### src/rtl/cpu_pkg.sv
// Shared CPU constants, fetch state encoding and the fetch->decode bundle.
package cpu_pkg;

  localparam int ADDR_W  = 10;
  localparam int INSTR_W = 10;

  localparam logic [ADDR_W-1:0]  RESET_PC  = 10'd1;
  localparam logic [INSTR_W-1:0] HALT_WORD = 10'b0010000010;
  localparam logic [INSTR_W-1:0] NOP_WORD  = 10'b0010000011;

  typedef enum logic {
    RUN,
    HALTED
  } fetch_state_t;

  typedef struct packed {
    logic [INSTR_W-1:0] instr;
    logic [ADDR_W-1:0]  pc;
    logic               valid;
  } if_id_t;

endpackage

### src/rtl/fetch_pc.sv
// Program counter: reset load, redirect load, increment, otherwise frozen.
module fetch_pc
  import cpu_pkg::*;
(
  input  logic              clk,
  input  logic              reset,
  input  logic              load,
  input  logic [ADDR_W-1:0] load_addr,
  input  logic              advance,
  output logic [ADDR_W-1:0] pc
);

  always_ff @(posedge clk) begin
    if (reset) begin
      pc <= RESET_PC;
    end else if (load) begin
      pc <= load_addr;
    end else if (advance) begin
      pc <= pc + 1'b1;
    end
  end

endmodule

### src/rtl/instr_fetch.sv
// Fetch stage: PC, ROM address, registered instr bundle, halt FSM.
// Optional FETCH_COUNT_EN adds a saturating fetch_count output.
module instr_fetch
  import cpu_pkg::*;
(
  input  logic               clk,
  input  logic               reset,
  output logic [ADDR_W-1:0]  rom_addr,
  input  logic [INSTR_W-1:0] rom_data,
  input  logic               stall,
  input  logic               redirect_valid,
  input  logic [ADDR_W-1:0]  redirect_addr,
  output logic [INSTR_W-1:0] instr,
  output logic [ADDR_W-1:0]  instr_pc,
  output logic               instr_valid,
  output logic               halted
`ifdef FETCH_COUNT_EN
  ,
  output logic [15:0]        fetch_count
`endif
);

  fetch_state_t      state, state_d;
  if_id_t            out_q, out_d;
  logic [ADDR_W-1:0] pc;
  logic              load, advance, capture;

  fetch_pc u_pc (
    .clk       (clk),
    .reset     (reset),
    .load      (load),
    .load_addr (redirect_addr),
    .advance   (advance),
    .pc        (pc)
  );

  always_comb begin
    state_d = state;
    out_d   = out_q;
    load    = 1'b0;
    advance = 1'b0;
    capture = 1'b0;
    unique case (state)
      RUN: begin
        if (redirect_valid) begin
          load        = 1'b1;
          out_d.instr = NOP_WORD;
          out_d.valid = 1'b0;
        end else if (!stall) begin
          capture = 1'b1;
          out_d   = '{instr: rom_data, pc: pc, valid: 1'b1};
          if (rom_data == HALT_WORD) begin
            state_d = HALTED;
          end else begin
            advance = 1'b1;
          end
        end
      end
      HALTED: begin
        // halt word leaves once decode has taken it
        if (!stall) begin
          out_d.instr = NOP_WORD;
          out_d.valid = 1'b0;
        end
      end
      default: state_d = RUN;
    endcase
  end

  always_ff @(posedge clk) begin
    if (reset) begin
      state <= RUN;
      out_q <= '{instr: NOP_WORD, pc: '0, valid: 1'b0};
    end else begin
      state <= state_d;
      out_q <= out_d;
    end
  end

`ifdef FETCH_COUNT_EN
  always_ff @(posedge clk) begin
    if (reset) begin
      fetch_count <= '0;
    end else if (capture && fetch_count != 16'hFFFF) begin
      fetch_count <= fetch_count + 16'd1;
    end
  end
`endif

  assign rom_addr    = pc;
  assign instr       = out_q.instr;
  assign instr_pc    = out_q.pc;
  assign instr_valid = out_q.valid;
  assign halted      = (state == HALTED);

endmodule

### config.mk
export PLATFORM = asap7
export DESIGN_NAME = instr_fetch
export DESIGN_NICKNAME = d
export VERILOG_FILES = /design/src/rtl/cpu_pkg.sv /design/src/rtl/fetch_pc.sv /design/src/rtl/instr_fetch.sv
export SDC_FILE = /design/constraint.sdc
export NUM_CORES = 1
export LEC_CHECK = 0
export BUFFER_PORTS_ARGS = -buffer_cell BUFx2_ASAP7_75t_R
export CAP_MARGIN = 20
export CORE_MARGIN = 0.5
export CORE_UTILIZATION = 41
export CORNER = BC
export DETAILED_ROUTE_END_ITERATION = 6
export PLACE_DENSITY = 0.69
export RECOVER_POWER = 50
export SYNTH_ARGS = -nofsm -noshare
export SYNTH_HDL_FRONTEND = slang
export SYNTH_SLANG_ARGS = --single-unit
### constraint.sdc
# times in ps, capacitances in fF
create_clock -name clk -period 365 [get_ports clk]
set_clock_uncertainty 20 [all_clocks]
set_input_delay 18.25 -clock clk [delete_from_list [all_inputs] [get_ports clk]]
set_output_delay 18.25 -clock clk [all_outputs]
set_load 5 [all_outputs]
==> qor.yml, run 1 <==
outcome:
  status: "completed"
min_path:
  worst_hold_path_type: "primary input to flip-flop"
  whs_path_depth: 3
  worstHoldEndpoint: "instr_valid$_SDFFE_PP0P_"
  hp-start: "stall"
layout:
  final_core_util_pct: 57.2
  final_nets: 299
  area_delta_synth_final_pct: 34.0
  drive_gt1_share_pct: 53.5
  antenna_cells: 0
clock_network:
  htreeDepth: 2
  root_buffer: "BUFx2"
  cts_sinks: 32
  cts_tree: "built"
  cts_inserted_buffers: 5
  clk_latency_ps: 37
  clock_path_buffers: 2
  path_clk_slew_ps: 20
  cts_setup_buffers: 0
  cts_resized: 0
pwr:
  p_per_area_nw_per_um2: 9660
  p_int_mw: 0.215
  seq_power_share_pct: 48.7
  switchingPower_mw: 0.0853
  peakVddDrop_mv: 2.15
  clockPowerShare_pct: 27.7
  p_comb_share_pct: 23.7
  swShare_pct: 28.4
  leakagePower_nw: 18.6
floorplan:
  dieArea_um2: 72.5
  die_w_um: 8.52
  die-height_um: 8.52
  initial_core_util_pct: 42.6
  core_um2: 54.3
  io_pins: 56
  rows: 27
synthesis:
  yosysWarningCount: 1
  synthXorXnorAreaFrac_pct: 1.38
  yosys.area_share.simple_pct: 19.8
  synthCells: 189
  synth_top_cell_by_area: "DFFHQNx1"
  async_flop_share_pct: 0
  syn_nets: 213
  synth_fa_ha_area_share_pct: 0
  synth_cell_types: 26
  synth_top_area_share_pct: 40.3
  yosysMostFrequentCell: "INVx1"
  synth_compound_gate_area_share_pct: 26.6
  synth_common_cells: "INVx1 (36), DFFHQNx1 (32), OA211x2 (18)"
  netlist_area_um2: 23.2
  synth.area.top_cells: "DFFHQNx1 (40%), OA211x2 (9.1%), INVx1 (6.8%)"
  ys_seq_elements: 32
  synth_comb_area_leader: "compound AO/OA/AOI/OAI gates"
  ys_seq_area_share_pct: 40.3
  syn_avg_cell_area_um2: 0.123
  synth-main-ff-cell: "DFFHQNx1"
critical_path:
  required_ps: 374
  timing.rr.end: "u_pc.pc[6]$_SDFFE_PP0P_"
  worstSetupPathDepth: 6
  crit_fanout: 19
  critPathMaxStageDelay_ps: 52
  startpoint_type: "flip-flop"
  critPathArrivalTime_ps: 259
  path_cells: "INVx1 -> NOR3x1 -> BUFx3 -> OA211x2 -> XNOR2x2 -> OA211x2"
  path_buf_inv: 2
  rrSetupSlack_ps: 115
  crit_top_cell: "OA211x2"
  critPathKind: "flip-flop to flip-flop"
  cp-end-kind: "flip-flop"
  worstReg2RegStart: "halted$_SDFF_PP0_"
  path_delay_family: "buffers and inverters"
  cp_slowest_cell: "DFFHQNx1"
  r2r_cells: 6
placement:
  gp_routability_congestion: 0.495
  port_buffers: 55
  hpwlAfterDp_um: 327
global_route:
  grt.total_usage_pct: 8.51
  overflow: 0
  grt_pass1_vias: 1800
  grt_max_degree: 30
  grt_pass1_wl_um: 758
timing:
  fin_crit_sh_pct: 68.4
  worstMarginPinSlew_ps: 137
  finalCriticalPeriod_ps: 250
  finalSetupViolCount: 0
  hold_ws_ps: 2.96
  rsz0062_at_grt: "false"
  fmax_mhz: 4000
  finalMaxSlewViolations: 0
  slew_headroom_pct: 57.1
  finalHoldViolCount: 0
  setup_tns_ps: 0
route:
  wl_m4_um: 34
  finalWirelength_um: 462
  detail_route.iter0.violations: 50
  num_vias: 1962
  route.m3.wl_um: 211
  wl_per_cell_um: 1.40
  vias_per_cell: 5.96
  drt-pass1-iter-count: 3
  drcViolationCount: 0
  drtAntennaViolNets: 0
  drt-m2-wl_um: 189
run:
  drv_cap: 0
sequential cells by signal (all words and copies together), names as in the netlist:
| register | count |
|---|---|
| instr_pc | 10 |
| halted | 1 |
| instr_valid | 1 |
| instr | 10 |
| u_pc.pc | 10 |
area by class of cell:
class / count / area [um2]
fillers: 290 / 23.3
inverters: 37 / 1.62
flip-flops and latches: 32 / 9.33
multi-input cells: 106 / 11.1
clock buffers: 7 / 0.671
well taps: 54 / 1.57
repair buffers: 93 / 6.79
worst min-delay path: cells and delay by family:
family / cells / cell delay, ps
compound gates: 1 / 15
buf+inv: 1 / 21
simple gates: 1 / 16
metal layers:
layer	global-route usage, %	share of wire [%]
M7	0	0
M2	19.9	41
M6	0	0
M4	2.51	7.4
M5	3.81	5.8
M3	15.4	46
layout by cell type, fill, tap and decap left out:
cell and n:
AO21x1 5, AND3x1 5, XNOR2x2 2, AND2x2 9, BUFx12 1, AOI21x1 2, NOR2x1 2, OA211x2 18
NOR3x1 1, OA21x2 15, DFFHQNx1 32, OR4x1 3, OR5x1 2, OR4x2 1, AO221x1 2, OR3x1 7
INVx1 37, BUFx3 1, AND5x1 3, AOI211x1 1, OR2x2 2, AO32x1 10, NAND2x1 14, OAI21x1 2
BUFx2 98
power by group through the flow:
stage | logic, mW | registers [mW] | clock network (mW)
floorplan | 0.0488 | 0.150 | 0
global placement | 0.0626 | 0.151 | 0
detailed placement | 0.0627 | 0.151 | 0
CTS | 0.0711 | 0.146 | 0.0837
global route | 0.0739 | 0.146 | 0.0885
finish | 0.0709 | 0.146 | 0.0830
worst max path at each step:
stage | endpoint | start | slack (ps)
final | u_pc.pc[6]$_SDFFE_PP0P_ | halted$_SDFF_PP0_ | 115
after global routing | u_pc.pc[6]$_SDFFE_PP0P_ | halted$_SDFF_PP0_ | 106
after CTS | u_pc.pc[6]$_SDFFE_PP0P_ | halted$_SDFF_PP0_ | 123
after detailed placement | u_pc.pc[6]$_SDFFE_PP0P_ | halted$_SDFF_PP0_ | 120
after global placement | u_pc.pc[6]$_SDFFE_PP0P_ | halted$_SDFF_PP0_ | 123
after floorplan | u_pc.pc[8]$_SDFFE_PP0P_ | u_pc.pc[2]$_SDFFE_PP0P_ | 152
stage by stage:
| step | cell area, um2 | worst slack (ps) | total power [mW] | std cells |
|---|---|---|---|---|
| 3_3_place_gp | 27.7 | 123 | 0.214 | 285 |
| 6_report | 31.1 | 115 | 0.300 | 329 |
| 4_1_cts | 31.1 | 123 | 0.301 | 329 |
| 5_1_grt | 31.1 | 106 | 0.309 | 329 |
| 2_1_floorplan | 23.2 | 152 | 0.198 | 189 |
| 3_5_place_dp | 27.7 | 120 | 0.214 | 285 |
cells by family (layout without fill, tap and decap cells):
logic type	after synthesis	in the layout
AO/OA/AOI/OAI	55	55
buffers and inverters	51	137
AND/OR/NAND/NOR	49	49
flip-flops	32	32
XOR/XNOR	2	2
repair_timing:
item / CTS / global route
hold buffers: 37 / 0
endpoints found under the hold margin: 21 / 0
endpoints found under the setup margin: 0 / 0
Note: power is estimated with default switching activity, not from simulation.
==> run 2, diff against run 1 <==
==> constraint.sdc (replaced) <==
# times in ps, capacitances in fF
create_clock -name clk -period 250 [get_ports clk]
set_clock_uncertainty 20 [all_clocks]
set_input_delay 12.5 -clock clk [delete_from_list [all_inputs] [get_ports clk]]
set_output_delay 12.5 -clock clk [all_outputs]
set_load 5 [all_outputs]
==> qor.yml, run 2 (synthesis gave the netlist of run 1 again) <==
route:
  drcViolationCount: 0  # unchanged
  finalWirelength_um: 516  # +12%
  wl_per_cell_um: 1.50  # +6.5%
  detail_route.iter0.violations: 36  # -28%
  num_vias: 2092  # +6.6%
  drtAntennaViolNets: 0  # unchanged
  drt-pass1-iter-count: 2  # -1
  vias_per_cell: 6.06  # +1.7%
clock_network:
  root_buffer: "BUFx2"
  cts_sinks: 32  # unchanged
  cts_inserted_buffers: 5  # unchanged
  htreeDepth: 2  # unchanged
  path_clk_slew_ps: 23  # +3 ps
  cts_setup_buffers: 0  # unchanged
  clk_latency_ps: 38  # about the same
  cts_resized: 0  # unchanged
  cts_tree: "built"
  clock_path_buffers: 2  # unchanged
timing:
  finalCriticalPeriod_ps: 230  # -20.0 ps
  rsz0062_at_grt: "false"
  setup_tns_ps: 0  # unchanged
  worst_slack_ps: 20.1  # -95.0 ps
  fin_crit_sh_pct: 91.9  # +23 points
  finalSetupViolCount: 0  # unchanged
  worstMarginPinSlew_ps: 97.6  # -39.7 ps
  finalHoldViolCount: 0  # unchanged
  fmax_mhz: 4350  # +8.7%
  finalMaxSlewViolations: 0  # unchanged
  slew_headroom_pct: 69.5  # +12 points
layout:
  area_delta_synth_final_pct: 39.3
  n_fill_cell: 290  # unchanged
  drive_gt1_share_pct: 56.0  # +2.6 points
  antenna_cells: 0  # unchanged
  layout_common_cells: "BUFx2 (110), INVx1 (37), DFFHQNx1 (32), OA211x2 (18), OA21x2 (15)"
  final_nets: 314  # +5.0%
  mostFrequentLayoutCell: "BUFx2"
critical_path:
  crit_fanout: 11  # -8
  required_ps: 267  # -107 ps
  critPathArrivalTime_ps: 247  # -12 ps
  critPathKind: "flip-flop to flip-flop"
  cp-end-kind: "flip-flop"
  startpoint_type: "flip-flop"
min_path:
  worst_hold_path_type: "primary input to flip-flop"
floorplan:
  rows: 27  # unchanged
  die_w_um: 8.52  # unchanged
  core_um2: 54.3  # unchanged
  dieArea_um2: 72.5  # unchanged
  io_pins: 56  # unchanged
  initial_core_util_pct: 42.6  # unchanged
  die-height_um: 8.52  # unchanged
global_route:
  overflow: 0  # unchanged
  grt_max_degree: 22  # -27%
  grt.total_usage_pct: 9.47  # +0.96 points
  grt_pass1_wl_um: 832  # +9.8%
  grt_pass1_vias: 1953  # +8.5%
pwr:
  power_mw: 0.451  # +50%
  leakagePower_nw: 19.4  # +4.8%
  peakVddDrop_mv: 3.30  # +53%
  p_per_area_nw_per_um2: 14000  # +45%
placement:
  hpwlAfterDp_um: 342  # +4.9%
  place_ws_ps: 23.9  # -95.6 ps
  gp_routability_congestion: 0.488  # -1.4%
  port_buffers: 55  # unchanged
run:
  drv_cap: 0  # unchanged
outcome:
  status: "completed"
==> run 2: changes by cell type in the layout (fill, tap and decap cells not counted), sizes merged <==
| cell | delta |
|---|---|
| BUF | +15 |
| INV | +1 |
==> run 2: per-layer routing <==
metal	vias up	wire (um)	GRT usage, %
M1	851	-	-
M2	1074	191	19.4
M3	124	261	20.1
M4	43	36	2.69
M5	0	27	3.37
M6	0	0	0
M7	-	0	0
==> run 2: worst paths after layout <==
check        cells past startpoint                 endpoint  slack (ps)                     from
max                              5  u_pc.pc[7]$_SDFFE_PP0P_          20        halted$_SDFF_PP0_
min                              5        halted$_SDFF_PP0_           2           redirect_valid
max reg2reg                      5  u_pc.pc[7]$_SDFFE_PP0P_          20        halted$_SDFF_PP0_
min reg2reg                      1  u_pc.pc[9]$_SDFFE_PP0P_          20  u_pc.pc[9]$_SDFFE_PP0P_
==> run 2: final cells by class <==
type | instances | area (um2) | share of cell area (%)
Multi-Input combinational cell | 106 | 11.1 | 34.3
Sequential cell | 32 | 9.33 | 28.9
Timing Repair Buffer | 108 | 7.93 | 24.6
Inverter | 37 | 1.62 | 5.02
Tap cell | 54 | 1.57 | 4.88
Clock buffer | 7 | 0.671 | 2.08
Clock inverter | 1 | 0.0729 | 0.226
==> run 2: through the flow <==
step / area (um2) / utilization, % / cells / hold WS, ps
2_1_floorplan: 23.2 / - / 189 / -12.8
3_3_place_gp: 28.0 / 51.5 / 288 / 3.26
3_5_place_dp: 28.0 / 51.5 / 288 / 3.22
4_1_cts: 32.2 / 59.3 / 344 / 0.287
5_1_grt: 32.3 / 59.4 / 345 / 0.964
6_report: 32.3 / 59.4 / 345 / 2.01
==> run 2: what timing repair did <==
action	in CTS	in global routing
hold buffers	48	1
hold endpoints to repair	22	1
endpoints found under the setup margin	0	0
==> run 2: power by group <==
group / internal [mW] / switching, mW
sequential: 0.204 / 0.00902
combinational: 0.0541 / 0.0551
clock: 0.0610 / 0.0681
==> run 2: worst max-delay path: stages (launching register included) <==
cell	delay, ps
DFFHQNx1	54
INVx1	21
NOR3x1	38
OAI21x1	32
OR5x1	36
OA211x2	27
==> run 3, diff against run 2 <==
--- a/config.mk
+++ b/config.mk
@@ -5,13 +5,14 @@
 export SDC_FILE = /design/constraint.sdc
 export NUM_CORES = 1
 export LEC_CHECK = 0
-export BUFFER_PORTS_ARGS = -buffer_cell BUFx2_ASAP7_75t_R
+export ABC_AREA = 1
+export BUFFER_PORTS_ARGS = -buffer_cell BUFx4_ASAP7_75t_R
 export CAP_MARGIN = 20
 export CORE_MARGIN = 0.5
 export CORE_UTILIZATION = 41
 export CORNER = BC
 export DETAILED_ROUTE_END_ITERATION = 6
-export PLACE_DENSITY = 0.69
+export PLACE_DENSITY = 0.68
 export RECOVER_POWER = 50
 export SYNTH_ARGS = -nofsm -noshare
 export SYNTH_HDL_FRONTEND = slang
==> qor.yml, run 3 <==
layout:
  antenna_cells: 0  # unchanged
  layout_common_cells: "BUFx4 (55), BUFx2 (54), INVx1 (39), DFFHQNx1 (32), OA21x2 (25)"
  final_cells: 377  # +9.3%
  area_delta_synth_final_pct: 43.2
  final_nets: 342  # +8.9%
  multi_input_area_um2: 13.5  # +22%
  mostFrequentLayoutCell: "BUFx4"
  seqCellArea_um2: 9.33  # unchanged
  n_fill_cell: 340  # +17%
  drive_gt1_share_pct: 50.5  # -5.5 points
  stdcell_area_um2: 36.9  # +14%
floorplan:
  dieArea_um2: 79.7  # +9.9%
  die-height_um: 8.93  # +4.8%
  die_w_um: 8.93  # +4.8%
  initial_core_util_pct: 41.8  # -0.89 points
  rows: 29  # +7.4%
  core_um2: 61.7  # +14%
  io_pins: 56  # unchanged
min_path:
  worst_hold_path_type: "primary input to flip-flop"
pwr:
  power_mw: 0.516  # +14%
  peakVddDrop_mv: 3.17  # -3.8%
  clockPowerShare_pct: 31.2  # +2.6 points
  p_comb_share_pct: 27.8  # +3.6 points
  swShare_pct: 29.0  # -0.29 points
  seq_power_share_pct: 41.0  # -6.2 points
  leakagePower_nw: 23.1  # +19%
  p_per_area_nw_per_um2: 14000  # -0.16%
  switchingPower_mw: 0.150  # +13%
  p_int_mw: 0.366  # +15%
outcome:
  status: "completed"
run:
  drv_cap: 0  # unchanged
timing:
  hold_ws_ps: 0.575  # -1.43 ps
  rsz0062_at_grt: "false"
  fmax_mhz: 4710  # +8.2%
  setup_tns_ps: 0  # unchanged
  fin_crit_sh_pct: 84.9  # -7.0 points
  worstMarginPinSlew_ps: 87.6  # -10.0 ps
  finalHoldViolCount: 0  # unchanged
  finalSetupViolCount: 0  # unchanged
  finalMaxSlewViolations: 0  # unchanged
  slew_headroom_pct: 72.6  # +3.1 points
  finalCriticalPeriod_ps: 212  # -17.5 ps
clock_network:
  cts_resized: 0  # unchanged
  clk_latency_ps: 38  # about the same
  path_clk_slew_ps: 23  # about the same
  hold_buffers: 49  # +2.1%
  cts_sinks: 32  # unchanged
  clock_path_buffers: 2  # unchanged
  cts_tree: "built"
  cts_inserted_buffers: 5  # unchanged
  cts_setup_buffers: 0  # unchanged
  htreeDepth: 2  # unchanged
  root_buffer: "BUFx2"
critical_path:
  cp-end-kind: "flip-flop"
  startpoint_type: "flip-flop"
  critPathKind: "flip-flop to flip-flop"
  required_ps: 269  # +2 ps
  critPathArrivalTime_ps: 231  # -15 ps
  crit_fanout: 20  # +9
global_route:
  overflow: 0  # unchanged
  grt_pass1_wl_um: 905  # +8.8%
  grt_pass1_vias: 2151  # +10%
  grt_max_degree: 21  # -4.5%
  grt.total_usage_pct: 9.01  # -0.46 points
route:
  wl_per_cell_um: 1.45  # -3.2%
  drtAntennaViolNets: 0  # unchanged
  drcViolationCount: 0  # unchanged
  finalWirelength_um: 546  # +5.8%
  drt-pass1-iter-count: 2  # unchanged
  vias_per_cell: 5.68  # -6.3%
  detail_route.iter0.violations: 28  # -22%
  num_vias: 2141  # +2.3%
synthesis:
  ys_seq_area_share_pct: 36.2  # -4.1 points
  async_flop_share_pct: 0  # unchanged
  synthCells: 215  # +14%
  yosysWarningCount: 1  # unchanged
  syn_nets: 239  # +12%
  synth_top_area_share_pct: 36.2  # -4.1 points
  synth-main-ff-cell: "DFFHQNx1"
  synth_common_cells: "INVx1 (38), DFFHQNx1 (32), OA21x2 (25)"
  synth_top_cell_by_area: "DFFHQNx1"
  ys_seq_elements: 32  # unchanged
  synth.area.top_cells: "DFFHQNx1 (36%), OA21x2 (9.9%), INVx1 (6.4%)"
  synth_cell_types: 29  # +12%
  yosysMostFrequentCell: "INVx1"
  syn_avg_cell_area_um2: 0.120  # -2.2%
  netlist_area_um2: 25.8  # +11%
placement:
  gp_routability_congestion: 0.517  # +6.0%
  placed_cell_area_um2: 32.4  # +16%
  hpwlAfterDp_um: 392  # +14%
  placed_cells: 320  # +11%
  port_buffers: 55  # unchanged
==> run 3: per-stage QoR <==
step	worst slack (ps)	utilization (%)
floorplan	66.0	-
global placement	49.2	52.5
detailed placement	44.8	52.5
CTS	41.6	59.8
global route	32.2	59.8
finish	37.6	59.8
==> run 3: worst paths after layout <==
path | slack, ps | from | endpoint | depth (start not counted)
setup / recovery | 38 | halted$_SDFF_PP0_ | u_pc.pc[8]$_SDFFE_PP0P_ | 7
hold / removal | 0.6 | redirect_addr[6] | u_pc.pc[6]$_SDFFE_PP0P_ | 5
setup reg to reg | 38 | halted$_SDFF_PP0_ | u_pc.pc[8]$_SDFFE_PP0P_ | 7
hold reg to reg | 21 | u_pc.pc[5]$_SDFFE_PP0P_ | u_pc.pc[5]$_SDFFE_PP0P_ | 1
==> run 3: final cells by class <==
class                           instances  area share, %
Multi-Input combinational cell        130           36.6
Sequential cell                        32           25.3
Timing Repair Buffer                  105           25.1
Inverter                               44           5.88
Tap cell                               58           4.58
Clock buffer                            8           2.57
==> run 3: routing by layer <==
| metal | global-route usage (%) | vias up | routed length (um) |
|---|---|---|---|
| M3 | 19.3 | 117 | 277 |
| M7 | 0 | - | 0 |
| M2 | 18.9 | 1097 | 200 |
| M6 | 0 | 0 | 0 |
| M5 | 2.85 | 0 | 24 |
| M1 | - | 893 | - |
| M4 | 2.47 | 34 | 43 |
==> run 3: cell families after synthesis <==
| group | synth area share, % |
|---|---|
| buffers and inverters | 11.4 |
| XOR/XNOR | 1.87 |
| AND/OR/NAND/NOR | 24.1 |
| flip-flops | 36.2 |
| AO/OA/AOI/OAI | 26.4 |
==> run 3: power groups by stage <==
stage | registers [mW] | clock network [mW] | logic (mW)
floorplan | 0.218 | 0 | 0.0893
global placement | 0.219 | 0 | 0.126
detailed placement | 0.219 | 0 | 0.127
CTS | 0.212 | 0.161 | 0.144
global route | 0.212 | 0.167 | 0.149
finish | 0.211 | 0.161 | 0.143
==> run 3: worst max-delay path: stages (launching register included) <==
cell,delay [ps]
DFFHQNx1,57
AND3x4,35
OAI21x1,20
NAND2x2,29
INVx6,12
NAND2x1,12
AOI21x1,9
BUFx2,15
